===== src/rtl/sys_defs.sv =====
// Shared rename-stage definitions: machine sizes, index types and the
// packet structs exchanged between the free list and its neighbours.
package sys_defs;

    localparam int NUM_PR   = 64;
    localparam int NUM_ARCH = 32;
    localparam int NUM_FL   = NUM_PR - NUM_ARCH;
    localparam int NUM_ROB  = 8;
    localparam int ZERO_REG = 31;

    localparam int PR_W     = $clog2(NUM_PR);
    localparam int ARCH_W   = $clog2(NUM_ARCH);
    localparam int ROB_W    = $clog2(NUM_ROB);
    localparam int FL_W     = $clog2(NUM_FL);
    localparam int FL_PTR_W = FL_W + 1;

    typedef logic [PR_W-1:0]     PR_idx_t;
    typedef logic [ARCH_W-1:0]   arch_idx_t;
    typedef logic [ROB_W-1:0]    rob_idx_t;
    typedef logic [FL_PTR_W-1:0] fl_ptr_t;

    // The zero register keeps its reset mapping (arch r -> PR r) forever.
    localparam PR_idx_t   ZERO_PR   = PR_idx_t'(ZERO_REG);
    localparam arch_idx_t ZERO_ARCH = arch_idx_t'(ZERO_REG);

    typedef struct packed {
        logic      dispatch_en;
        arch_idx_t dest_idx;
        rob_idx_t  rob_tail_idx;
        logic      retire_en;
        PR_idx_t   t_old_idx_head;
        logic      rollback_en;
        rob_idx_t  rob_rollback_idx;
    } FREELIST_PACKET_IN;

    typedef struct packed {
        PR_idx_t T_idx;
        logic    free_valid;
    } FREELIST_PACKET_OUT;

endpackage


===== src/rtl/free_list.sv =====
// Circular free list of physical registers for the rename stage, with one
// head-pointer checkpoint per ROB entry for branch-mispredict recovery.
module free_list
    import sys_defs::*;
(
    input  logic                  clock,
    input  logic                  reset,
    input  logic                  en,
    input  logic                  dispatch_en,
    input  logic [ARCH_W-1:0]     dest_idx,
    input  logic [ROB_W-1:0]      ROB_tail_idx,
    input  logic                  retire_en,
    input  logic [PR_W-1:0]       T_old_idx_head,
    input  logic                  rollback_en,
    input  logic [ROB_W-1:0]      ROB_rollback_idx,
    output logic [PR_W-1:0]       T_idx,
    output logic                  free_valid,
    output logic [FL_PTR_W-1:0]   free_count
);

    FREELIST_PACKET_IN  pkt_in;
    FREELIST_PACKET_OUT pkt_out;

    PR_idx_t fl_q [NUM_FL];
    fl_ptr_t chk_q [NUM_ROB];
    fl_ptr_t head_q, head_d, tail_q, tail_d, free_count_q;
    fl_ptr_t count, head_post_pop;
    logic    is_zero, full, accept, pop, push;

    assign pkt_in = '{
        dispatch_en:      dispatch_en,
        dest_idx:         dest_idx,
        rob_tail_idx:     ROB_tail_idx,
        retire_en:        retire_en,
        t_old_idx_head:   T_old_idx_head,
        rollback_en:      rollback_en,
        rob_rollback_idx: ROB_rollback_idx
    };

    always_comb begin
        count   = tail_q - head_q;
        is_zero = (pkt_in.dest_idx == ZERO_ARCH);
        full    = (head_q[FL_W-1:0] == tail_q[FL_W-1:0]) && (head_q[FL_W] != tail_q[FL_W]);

        pkt_out.free_valid = (count != '0) || is_zero;
        pkt_out.T_idx      = is_zero ? ZERO_PR : fl_q[head_q[FL_W-1:0]];

        // A rollback squashes this cycle's dispatch; no bypass from a same-cycle retire.
        accept = en && pkt_in.dispatch_en && pkt_out.free_valid && !pkt_in.rollback_en;
        pop    = accept && !is_zero;
        push   = en && pkt_in.retire_en && (pkt_in.t_old_idx_head != ZERO_PR);

        head_post_pop = head_q + FL_PTR_W'(pop);
        head_d        = pkt_in.rollback_en ? chk_q[pkt_in.rob_rollback_idx] : head_post_pop;
        tail_d        = tail_q + FL_PTR_W'(push);
    end

    assign T_idx      = pkt_out.T_idx;
    assign free_valid = pkt_out.free_valid;
    assign free_count = free_count_q;

    always_ff @(posedge clock) begin
        if (reset) begin
            for (int i = 0; i < NUM_FL; i++) begin
                fl_q[i] <= PR_idx_t'(NUM_ARCH + i);
            end
            head_q       <= '0;
            tail_q       <= fl_ptr_t'(NUM_FL);
            free_count_q <= fl_ptr_t'(NUM_FL);
        end else if (en) begin
            head_q       <= head_d;
            tail_q       <= tail_d;
            free_count_q <= tail_d - head_d;
            if (push) begin
                fl_q[tail_q[FL_W-1:0]] <= pkt_in.t_old_idx_head;
            end
        end
    end

    // Checkpoints capture the head as it stands after this dispatch's own pop.
    generate
        for (genvar gi = 0; gi < NUM_ROB; gi++) begin : g_chk
            always_ff @(posedge clock) begin
                if (reset) begin
                    chk_q[gi] <= '0;
                end else if (accept && (pkt_in.rob_tail_idx == rob_idx_t'(gi))) begin
                    chk_q[gi] <= head_post_pop;
                end
            end
        end
    endgenerate

    push_while_full_a: assert property (@(posedge clock) disable iff (reset) !(push && full));

endmodule


===== config.mk =====
export PLATFORM = ihp-sg13g2
export DESIGN_NAME = free_list
export DESIGN_NICKNAME = d
export VERILOG_FILES = /design/src/rtl/sys_defs.sv /design/src/rtl/free_list.sv
export SDC_FILE = /design/constraint.sdc
export NUM_CORES = 1
export LEC_CHECK = 0
export BUFFER_PORTS_ARGS = -buffer_cell sg13g2_buf_4
export CORE_MARGIN = 22
export CORE_UTILIZATION = 67
export DETAILED_ROUTE_END_ITERATION = 10
export GPL_ROUTABILITY_DRIVEN = 0
export PLACE_DENSITY = 0.88
export SETUP_SLACK_MARGIN = 0.3
export SYNTH_ARGS = -nofsm -noshare
export SYNTH_HDL_FRONTEND = slang
export SYNTH_SLANG_ARGS = --single-unit

===== constraint.sdc =====
create_clock -name clock -period 3.5 [get_ports clock]
set_clock_uncertainty 0.05 [all_clocks]
set_input_delay 0.175 -clock clock [delete_from_list [all_inputs] [get_ports clock]]
set_output_delay 0.175 -clock clock [all_outputs]
set_load 0.05 [all_outputs]

* Word-level counts from Yosys, hierarchy flattened
Memory sizes are Yosys's and may differ from the RTL's. A register that Yosys moved wholly into a read port is not among the register bits.
Index checks and enable logic that the tools add are counted.
** Word-level totals
- Bits in registers :: 18
- Memory bits (writable) :: 240
- Bits of input ports :: 23
- Output and inout port bits :: 13
- Logic and storage cells :: 91
- Memories :: 2
** Memories
- fl_q :: words 32, bits a word 6, read ports 1, clocked after Yosys merged registers in 1, write ports 32, RTL line free_list.sv:24 : PR_idx_t fl_q [NUM_FL];
- chk_q :: words 8, bits a word 6, read ports 1, clocked after Yosys merged registers in 0, write ports 8, RTL line free_list.sv:25 : fl_ptr_t chk_q [NUM_ROB];
** Cells by class
- $add $sub $neg :: 4
- Eq/ne operators :: 9
- Muxes and demuxes :: 45
- Bitwise logic cells :: 8
- Reduce and logical (&&, ||, !) cells :: 20
** Operator list (count)
- two-way mux 6 bit :: 11
- two-way mux 1 bit :: 31
- two-way mux 5 bit :: 3
- logical AND 1 bit :: 14
- adder 6 x 1 -> 6 bit :: 2
- == test 3 bit, second input constant :: 4
- subtractor 6 bit :: 2
- bitwise OR 1 bit :: 8
- == test 3 x 2 -> 1 bit, second input constant :: 2
- != test 6 x 5 -> 1 bit, second input constant :: 1
- nonzero test 6 bit :: 1
- OR reduction 6 bit :: 1
- == test 5 bit, second input constant :: 1
- == test 3 x 1 -> 1 bit, second input constant :: 1
- logical NOT 3 bit :: 1
- logical NOT 1 bit :: 2
- logical OR 1 bit :: 1

* Depth between registers and ports, before layout
Gate-level depths: netlist of run 1.
- Depth after elaboration :: 10
- Gate-level depth with buffers :: 13
- Depth with buffers taken out :: 10

* Worst setup path after synthesis of run 1
No wires, ideal clock.
- Path type :: flip-flop to output port
- Start point :: register with a tool-made name
- End point :: output port T_idx[4]
- Arrival time :: 1.732 ns
- Required time :: 3.275 ns
- Path slack :: 1.543 ns
- Stages on the path, launching flop included :: 8
- Path buffers :: 3
- Path through :: dfrbpq_1 buf_1 buf_1 buf_1 mux4_1 mux4_1 nand2b_1 nand3_1
** RTL lines
- end: declaration :: RTL line free_list.sv:16 : output logic [PR_W-1:0] T_idx,

==> results of run 1 <==
-- final cells by class --
type	instances	area share [%]
clock buffer	49	6.90
clock inverter	1	0.0185
inverter	20	0.370
multi-input combinational	933	37.0
sequential	263	43.8
tie	263	6.50
timing repair buffer	180	5.37
-- critical path: stages, from the launching register on --
cell and delay [ns]:
dfrbpq_1 0.28, buf_1 0.29, buf_1 0.36, mux4_1 0.34, nand2_1 0.08, nand3_1 0.09, o21ai_1 0.08, nand2_1 0.09
o21ai_1 0.06, nand2_1 0.13, buf_4 0.15
-- logic make-up after synthesis --
| family | share of synthesized area (%) |
|---|---|
| xor gates and xnor gates | 1.86 |
| other | 0.0290 |
| AOI/OAI and AO/OA | 12.1 |
| and+or+nand+nor | 17.7 |
| muxes | 11.8 |
| buffers and inverters | 5.04 |
| DFF | 51.5 |
-- power by group through the flow --
stage / clock network [mW] / logic [mW] / registers, mW
6_report: 2.76 / 0.381 / 3.92
2_1_floorplan: 0 / 0.262 / 3.96
4_1_cts: 2.76 / 0.365 / 3.92
3_5_place_dp: 0 / 0.361 / 3.95
5_1_grt: 2.86 / 0.406 / 3.92
3_3_place_gp: 0 / 0.354 / 3.95
-- flip-flops by register name, indices dropped and copies added, names as in the netlist, named ones only --
register / count
fl_q: 192
tail_q: 6
chk_q: 48
free_count: 6
head_q: 6
-- cells in the final DEF (no fill, tap or decap), types with 6 or more instances in the layout --
cell,n
dfrbpq_1,263
tiehi,263
o21ai_1,207
buf_1,143
nand2_1,114
a21oi_1,93
nand2b_1,79
nor3_1,75
mux4_1,68
nor2_1,65
nand3b_1,59
buf_16,40
buf_4,35
nand3_1,28
xnor2_1,25
nor2b_1,24
inv_1,21
mux2_1,20
or2_1,10
nand4_1,10
and2_1,10
a221oi_1,9
buf_8,9
xor2_1,7
a22oi_1,6
-- routing by layer --
layer	share of wire (%)	up-vias	global-route usage, %
Metal2	53	5532	33.3
Metal4	7.8	14	0.693
Metal5	0.19	-	0
Metal1	-	5504	-
Metal3	39	696	16.8
-- stage by stage --
| step | setup WS (ns) | hold slack (ns) | instances |
|---|---|---|---|
| after floorplan | 1.54 | 0.222 | 1615 |
| after global placement | 1.20 | 0.233 | 1657 |
| after detailed placement | 1.09 | 0.238 | 1657 |
| after CTS | 1.02 | 0.00240 | 1708 |
| after global routing | 0.896 | 0.00221 | 1709 |
| final | 1.01 | 0.0244 | 1709 |
-- worst max path at each step --
stage	from	end	slack, ns
floorplan	flop	T_idx[4]	1.54
global placement	en	free_count[3]$_SDFFE_PP0P_	1.20
detailed placement	ROB_rollback_idx[2]	free_count[4]$_SDFFE_PP0P_	1.09
CTS	flop	T_idx[3]	1.02
global route	head_q[4]$_SDFFE_PP0P_	free_count[3]$_SDFFE_PP0P_	0.90
finish	flop	T_idx[3]	1.01
==> results.txt, run 1 <==
----------------------------------------------------
[Worst hold path]
  Hold_sp ... T_old_idx_head[2]
  Number of cells traversed by the worst hold path ... 3
  Class of the worst hold path ... input pin to flop
  Worst Hold Path EP ... fl_q[16][2]$_SDFFCE_PN0P_

[Global route]
  Gr usage total ... 12.2%
  Largest net degree at the start of global routing ... 9
  Total congestion overflow ... 0
  Number of antenna violations at the first check in global routing ... 0
  Number of global-route vias before repair ... between 10000 and 15000
  Global-route wire length before repair ... 79.7 mm

[Die]
  Number of tap cells added at floorplan ... 0
  Y dimension of the die ... 237 um
  DIE WIDTH ... 237 um
  Initial Utilization ... 68.6%
  # IOs ... 36
  Placement row count ... 50
  Core outline area ... 36500 sq um
  Die area ... 56300 sq um

[Detailed routing]
  Wire length the detailed router placed on Metal2 ... 27.3 mm
  Metal4 Routed Length ... around 4.0 mm
  DRC marker count from the first detailed-route iteration ... 981
  Residual DRC ... 0
  Total routed wirelength ... 51.7 mm
  Total iterations of the first detailed-routing run ... 5
  Metal3 Wirelength ... about 20 mm
  Via count ... 11700
  WL/cell ... 30.3 um
  Number of vias per cell after detailed routing ... 6.87
  Number of nets with antenna violations after routing ... 0

[Pwr]
  Sum of internal, switching and leakage power ... 7.07 mW
  Power per cell area ... around 240 nW/um^2
  Sequential share of power ... 55.5%
  Cell leakage power ... 670 nW
  Clock group share of total power ... 39.1%
  Combinational fraction of design power ... 5.4%
  Peak VDD IR ... 0.00399 V
  Pint ... 5.91 mW
  Net switching power figure ... 1.16 mW
  Switching power as a share of total power ... between 10% and 20%

[Timing]
  Final Max Slew Viols ... 0
  Highest clock rate ... 402 MHz
  Slew headroom ... 79.2%
  RSZ-0062 raised after global routing ... no
  Final Setup Violations ... 0
  Setup TNS ... 0 ns
  Share of the clock period used by the worst path ... 71.0%
  Final critical delay including setup and external delays ... 2.49 ns
  Transition time at the pin with the least slew margin ... 0.522 ns
  Number of max-fanout violations in the final report ... 0
  Hold Fails Final Rpt ... 0

[CTS]
  Number of clock buffers inserted by TritonCTS ... 42
  Clock slew seen by the registers of the worst setup and hold paths ... 0.03 ns
  Post-CTS Resized ... 0
  Buffer count from post-CTS setup fixing ... 0
  Number of buffers inserted for hold repair after clock tree synthesis ... 1
  Max Root-Sink Buffers ... 3
  Cell at the root of the clock tree ... buf_8
  CTS tree ... done
  Clock H-tree levels ... 3
  Number of clock sinks ... 263
  Clock latency on the worst-skew pair ... 0.30 ns

[Setup path]
  Critical register-to-register path startpoint ... head_q[4]$_SDFFE_PP0P_
  Arrival time of the worst setup path ... 2.26 ns
  Register-to-Register Setup Slack ... about 1.0 ns
  Critical register-to-register path endpoint ... free_count[3]$_SDFFE_PP0P_
  Type of element capturing the critical path ... output pin
  Critical path fanouts, max ... 8
  Data required time of the worst path ... between 3 and 4 ns
  Crit Path Category ... flop to output pin
  Critical Path Start Type ... flop
  Cells on worst reg2reg path ... 9

[Layout]
  Storage element area ... 12900 sq um
  Area growth from synthesis to layout ... 17.4%
  Number of fillers in the final layout ... 1227
  Total non-filler cell area in the finished layout ... 29400 sq um
  Fraction of layout instances using a drive strength above 1 ... 5.21%
  Final core area utilization ... around 81%
  Antenna diodes ... 0
  Final-stage net count ... 1726
  Combined area of the multi-input logic cells ... 10900 sq um

[Synth]
  Leading register cell type out of synthesis ... dfrbpq_1
  Seq cells post-synth ... 263
  Proportion of netlist area held by the largest area contributor ... 51.5%
  Count of mapped cells out of synthesis ... approximately 1400
  Most instantiated cells after synthesis ... 263 x dfrbpq_1, 207 x o21ai_1, 114 x buf_1, 114 x nand2_1, 93 x a21oi_1
  Area of the mapped netlist ... 25000 sq um
  Number of unique standard cell types used by synthesis ... 32
  Cell with the most instances after synthesis ... dfrbpq_1
  Largest area contributor in the synthesized netlist ... dfrbpq_1
  Cells taking the most area after synthesis ... dfrbpq_1 51%, mux4_1 10%, o21ai_1 7.5%
  Average footprint of a synthesized cell ... between 15 and 20 sq um
  Sequential fraction of the synthesis area ... around half
  Synth warnings ... 1

[Placed design]
  Instance area at placement ... 27300 sq um
  Port Buffers ... 35
  HPWL Detailed ... 38.0 mm

[Run]
  Number of max-capacitance violations reported ... 0

[Run status]
  Outcome ... complete, no violations

----------------------------------------------------
Power figures use the tool's default switching activity.
==> run 2: changes to the inputs <==
--- a/config.mk
+++ b/config.mk
@@ -7,10 +7,10 @@
 export LEC_CHECK = 0
 export BUFFER_PORTS_ARGS = -buffer_cell sg13g2_buf_4
 export CORE_MARGIN = 22
-export CORE_UTILIZATION = 67
+export CORE_UTILIZATION = 62
 export DETAILED_ROUTE_END_ITERATION = 10
 export GPL_ROUTABILITY_DRIVEN = 0
-export PLACE_DENSITY = 0.88
+export PLACE_DENSITY = 0.82
 export SETUP_SLACK_MARGIN = 0.3
 export SYNTH_ARGS = -nofsm -noshare
 export SYNTH_HDL_FRONTEND = slang
==> constraint.sdc (replaced) <==
create_clock -name clock -period 2.5 [get_ports clock]
set_clock_uncertainty 0.05 [all_clocks]
set_input_delay 0.125 -clock clock [delete_from_list [all_inputs] [get_ports clock]]
set_output_delay 0.125 -clock clock [all_outputs]
set_load 0.05 [all_outputs]
==> run 2 against run 1 <==
- core utilization decreased by 5.1 points
- combinational power increased by 41%
- sequential power increased by 40%
- register-to-register slack got worse by 0.67 ns
- final cell count increased by 2.0%
- cell area increased by 1.2%
- global-route usage decreased by 1.4 points
==> results.txt, run 2 (same netlist as run 1, synthesis figures left out) <==
----------------------------------------------------
[Detailed routing]
  Metal4 Routed Length ... 3.06 mm (-24%)
  Via count ... 11400 (-2.7%)
  WL/cell ... 28.7 um (-5.0%)
  Total iterations of the first detailed-routing run ... 5 (unchanged)
  Number of vias per cell after detailed routing ... 6.55 (-4.7%)
  Metal3 Wirelength ... 20.0 mm (-1.1%)
  DRC marker count from the first detailed-route iteration ... 780 (-20%)
  Total routed wirelength ... 50.1 mm (-3.1%)
  Wire length the detailed router placed on Metal2 ... 27.0 mm (-1.3%)
  Number of nets with antenna violations after routing ... 0 (unchanged)
  Residual DRC ... 0 (unchanged)

[Layout]
  Largest registers in the final layout ... fl_q x192, chk_q x48
  Total non-filler cell area in the finished layout ... 29800 sq um (+1.2%)
  Antenna diodes ... 0 (unchanged)
  Flip-flop count of the largest register, all copies and words added ... 192 (unchanged)
  Highest-count cells in the layout ignoring fill and taps ... 263 x tiehi, 262 x dfrbpq_1, 207 x o21ai_1
  Final-stage net count ... 1761 (+2.0%)
  Area growth from synthesis to layout ... 18.9%
  Most common library cell in the layout ignoring fill and taps ... tiehi
  Non-filler cells in the finished layout ... 1744 (+2.0%)
  Register bank with the most flops ... fl_q
  Fraction of layout instances using a drive strength above 1 ... 6.48% (+1.3 points)
  Number of fillers in the final layout ... 1577 (+29%)

[Setup path]
  Cells on worst reg2reg path ... 12 (+3)
  Termination of the worst setup path ... free_count[5]$_SDFFE_PP1P_
  Data required time of the worst path ... 2.62 ns (-0.65 ns)
  Critical Path Start Type ... flop
  Critical register-to-register path startpoint ... head_q[4]$_SDFFE_PP0P_
  Register-to-Register Setup Slack ... 0.36 ns (-0.67 ns)
  Arrival time of the worst setup path ... 2.26 ns (about the same)
  Critical path fanouts, max ... 8 (unchanged)
  Critical register-to-register path endpoint ... free_count[5]$_SDFFE_PP1P_
  First element of the critical path ... head_q[4]$_SDFFE_PP0P_
  Crit Path Category ... flop to flop
  Type of element capturing the critical path ... flop

[Global route]
  Total congestion overflow ... 0 (unchanged)
  Gr usage total ... 10.8% (-1.4 points)
  Number of global-route vias before repair ... 11100 (+0.37%)
  Global-route wire length before repair ... 77.1 mm (-3.1%)
  Largest net degree at the start of global routing ... 9 (unchanged)
  Number of antenna violations at the first check in global routing ... 0 (unchanged)

[Run status]
  Outcome ... complete, no violations

[CTS]
  Number of clock sinks ... 263 (unchanged)
  Clock slew seen by the registers of the worst setup and hold paths ... 0.03 ns (about the same)
  Clock H-tree levels ... 3 (unchanged)
  Clock latency on the worst-skew pair ... 0.31 ns (about the same)
  Number of clock buffers inserted by TritonCTS ... 42 (unchanged)
  CTS tree ... done
  Cell at the root of the clock tree ... buf_8
  Max Root-Sink Buffers ... 3 (unchanged)

[Pwr]
  Switching power as a share of total power ... 16.1% (-0.25 points)
  Clock group share of total power ... 38.9% (-0.2 points)
  Combinational fraction of design power ... 5.5% (about the same)
  Net switching power figure ... 1.59 mW (+38%)
  Sequential share of power ... 55.6% (about the same)
  Peak VDD IR ... 0.00903 V (+130%)
  Cell leakage power ... 808 nW (+21%)
  Sum of internal, switching and leakage power ... 9.87 mW (+40%)
  Pint ... 8.28 mW (+40%)
  Power per cell area ... 332 nW/um^2 (+38%)

[Run]
  Number of max-capacitance violations reported ... 0 (unchanged)

[Timing]
  Setup TNS ... 0 ns (unchanged)
  Transition time at the pin with the least slew margin ... 0.493 ns (-0.0289 ns)
  Slew headroom ... 80.3% (+1.2 points)
  Final Max Slew Viols ... 0 (unchanged)
  RSZ-0062 raised after global routing ... yes
  Share of the clock period used by the worst path ... 85.6%
  Highest clock rate ... 467 MHz
  Final Setup Violations ... 0 (unchanged)
  Final critical delay including setup and external delays ... 2.14 ns
  Number of max-fanout violations in the final report ... 0 (unchanged)
  Hold Fails Final Rpt ... 0 (unchanged)

[Placed design]
  Instance area at placement ... 27500 sq um (+0.66%)
  Placed cells ... 1675 (+1.1%)
  HPWL Detailed ... 37.1 mm (-2.3%)
  Port Buffers ... 35 (unchanged)

[Die]
  Y dimension of the die ... 245 um (+3.2%)
  Core outline area ... 39400 sq um (+8.1%)
  Initial Utilization ... 63.5% (-5.2 points)
  Placement row count ... 52 (+4.0%)
  DIE WIDTH ... 245 um (+3.2%)
  # IOs ... 36 (unchanged)
  Number of tap cells added at floorplan ... 0 (unchanged)
  Die area ... 60000 sq um (+6.5%)

[Worst hold path]
  Class of the worst hold path ... input pin to flop

----------------------------------------------------
[run 2: worst min-delay path by stage]
| stage | from | end | slack [ns] | depth (start not counted) |
|---|---|---|---|---|
| 2_1_floorplan | T_old_idx_head[0] | fl_q[31][0]$_SDFFCE_PN1P_ | 0.20 | 2 |
| 3_3_place_gp | fl_q[4][1]$_SDFFCE_PN0P_ | fl_q[4][1]$_SDFFCE_PN0P_ | 0.23 | 2 |
| 3_5_place_dp | fl_q[11][4]$_SDFFCE_PN0P_ | fl_q[11][4]$_SDFFCE_PN0P_ | 0.24 | 2 |
| 4_1_cts | ROB_tail_idx[0] | chk_q[5][1]$_SDFFCE_PN0P_ | 0.008 | 3 |
| 5_1_grt | ROB_tail_idx[0] | chk_q[5][1]$_SDFFCE_PN0P_ | 0.03 | 3 |
| 6_report | ROB_tail_idx[0] | chk_q[5][1]$_SDFFCE_PN0P_ | 0.03 | 3 |
[run 2: power groups by stage]
stage | Clock (mW) | Combinational, mW | Sequential [mW]
after CTS | 3.85 | 0.517 | 5.49
after detailed placement | 0 | 0.507 | 5.53
final | 3.85 | 0.539 | 5.49
after global routing | 4.00 | 0.578 | 5.49
after floorplan | 0 | 0.366 | 5.54
after global placement | 0 | 0.501 | 5.53
[run 2: layout make-up]
type	instances	area, sq um	share of cell area (%)
inverter	20	109	0.366
clock buffer	49	2030	6.81
sequential	263	12900	43.3
timing repair buffer	215	1940	6.52
multi-input combinational	933	10900	36.6
clock inverter	1	5.44	0.0183
tie	263	1910	6.42
[run 2: timing repair]
action                     in CTS  in global routing
setup endpoints to repair       1                  9
hold endpoints to repair       11                  0
setup buffers                   0                 13
pin swaps                       1                  8
hold buffers                    6                  0
resized for setup               0                  7
[run 2: critical path: stages (launching register included)]
cell	delay, ns
dfrbpq_1	0.28
xnor2_1	0.14
nand4_1	0.19
o21ai_1	0.19
nor2_2	0.11
a221oi_1	0.15
buf_2	0.12
buf_1	0.15
nand2_1	0.09
a22oi_1	0.12
nor4_2	0.08
nor4_1	0.23
a221oi_1	0.09
[run 2: metal layers]
layer	vias to the layer above	track usage (%)	share of wire [%]
Metal2	5351	28.5	54
Metal5	-	0	0.11
Metal4	13	0.652	6.1
Metal3	479	15.4	40
Metal1	5582	-	-
[run 2: metrics by stage]
step           setup WS (ns)  util [%]  hold WS (ns)
3_5_place_dp           0.338      69.7         0.239
3_3_place_gp           0.422      69.7         0.235
2_1_floorplan          0.593         -         0.198
5_1_grt                0.241      75.4        0.0347
4_1_cts                0.301      75.1       0.00835
6_report               0.361      75.4        0.0339
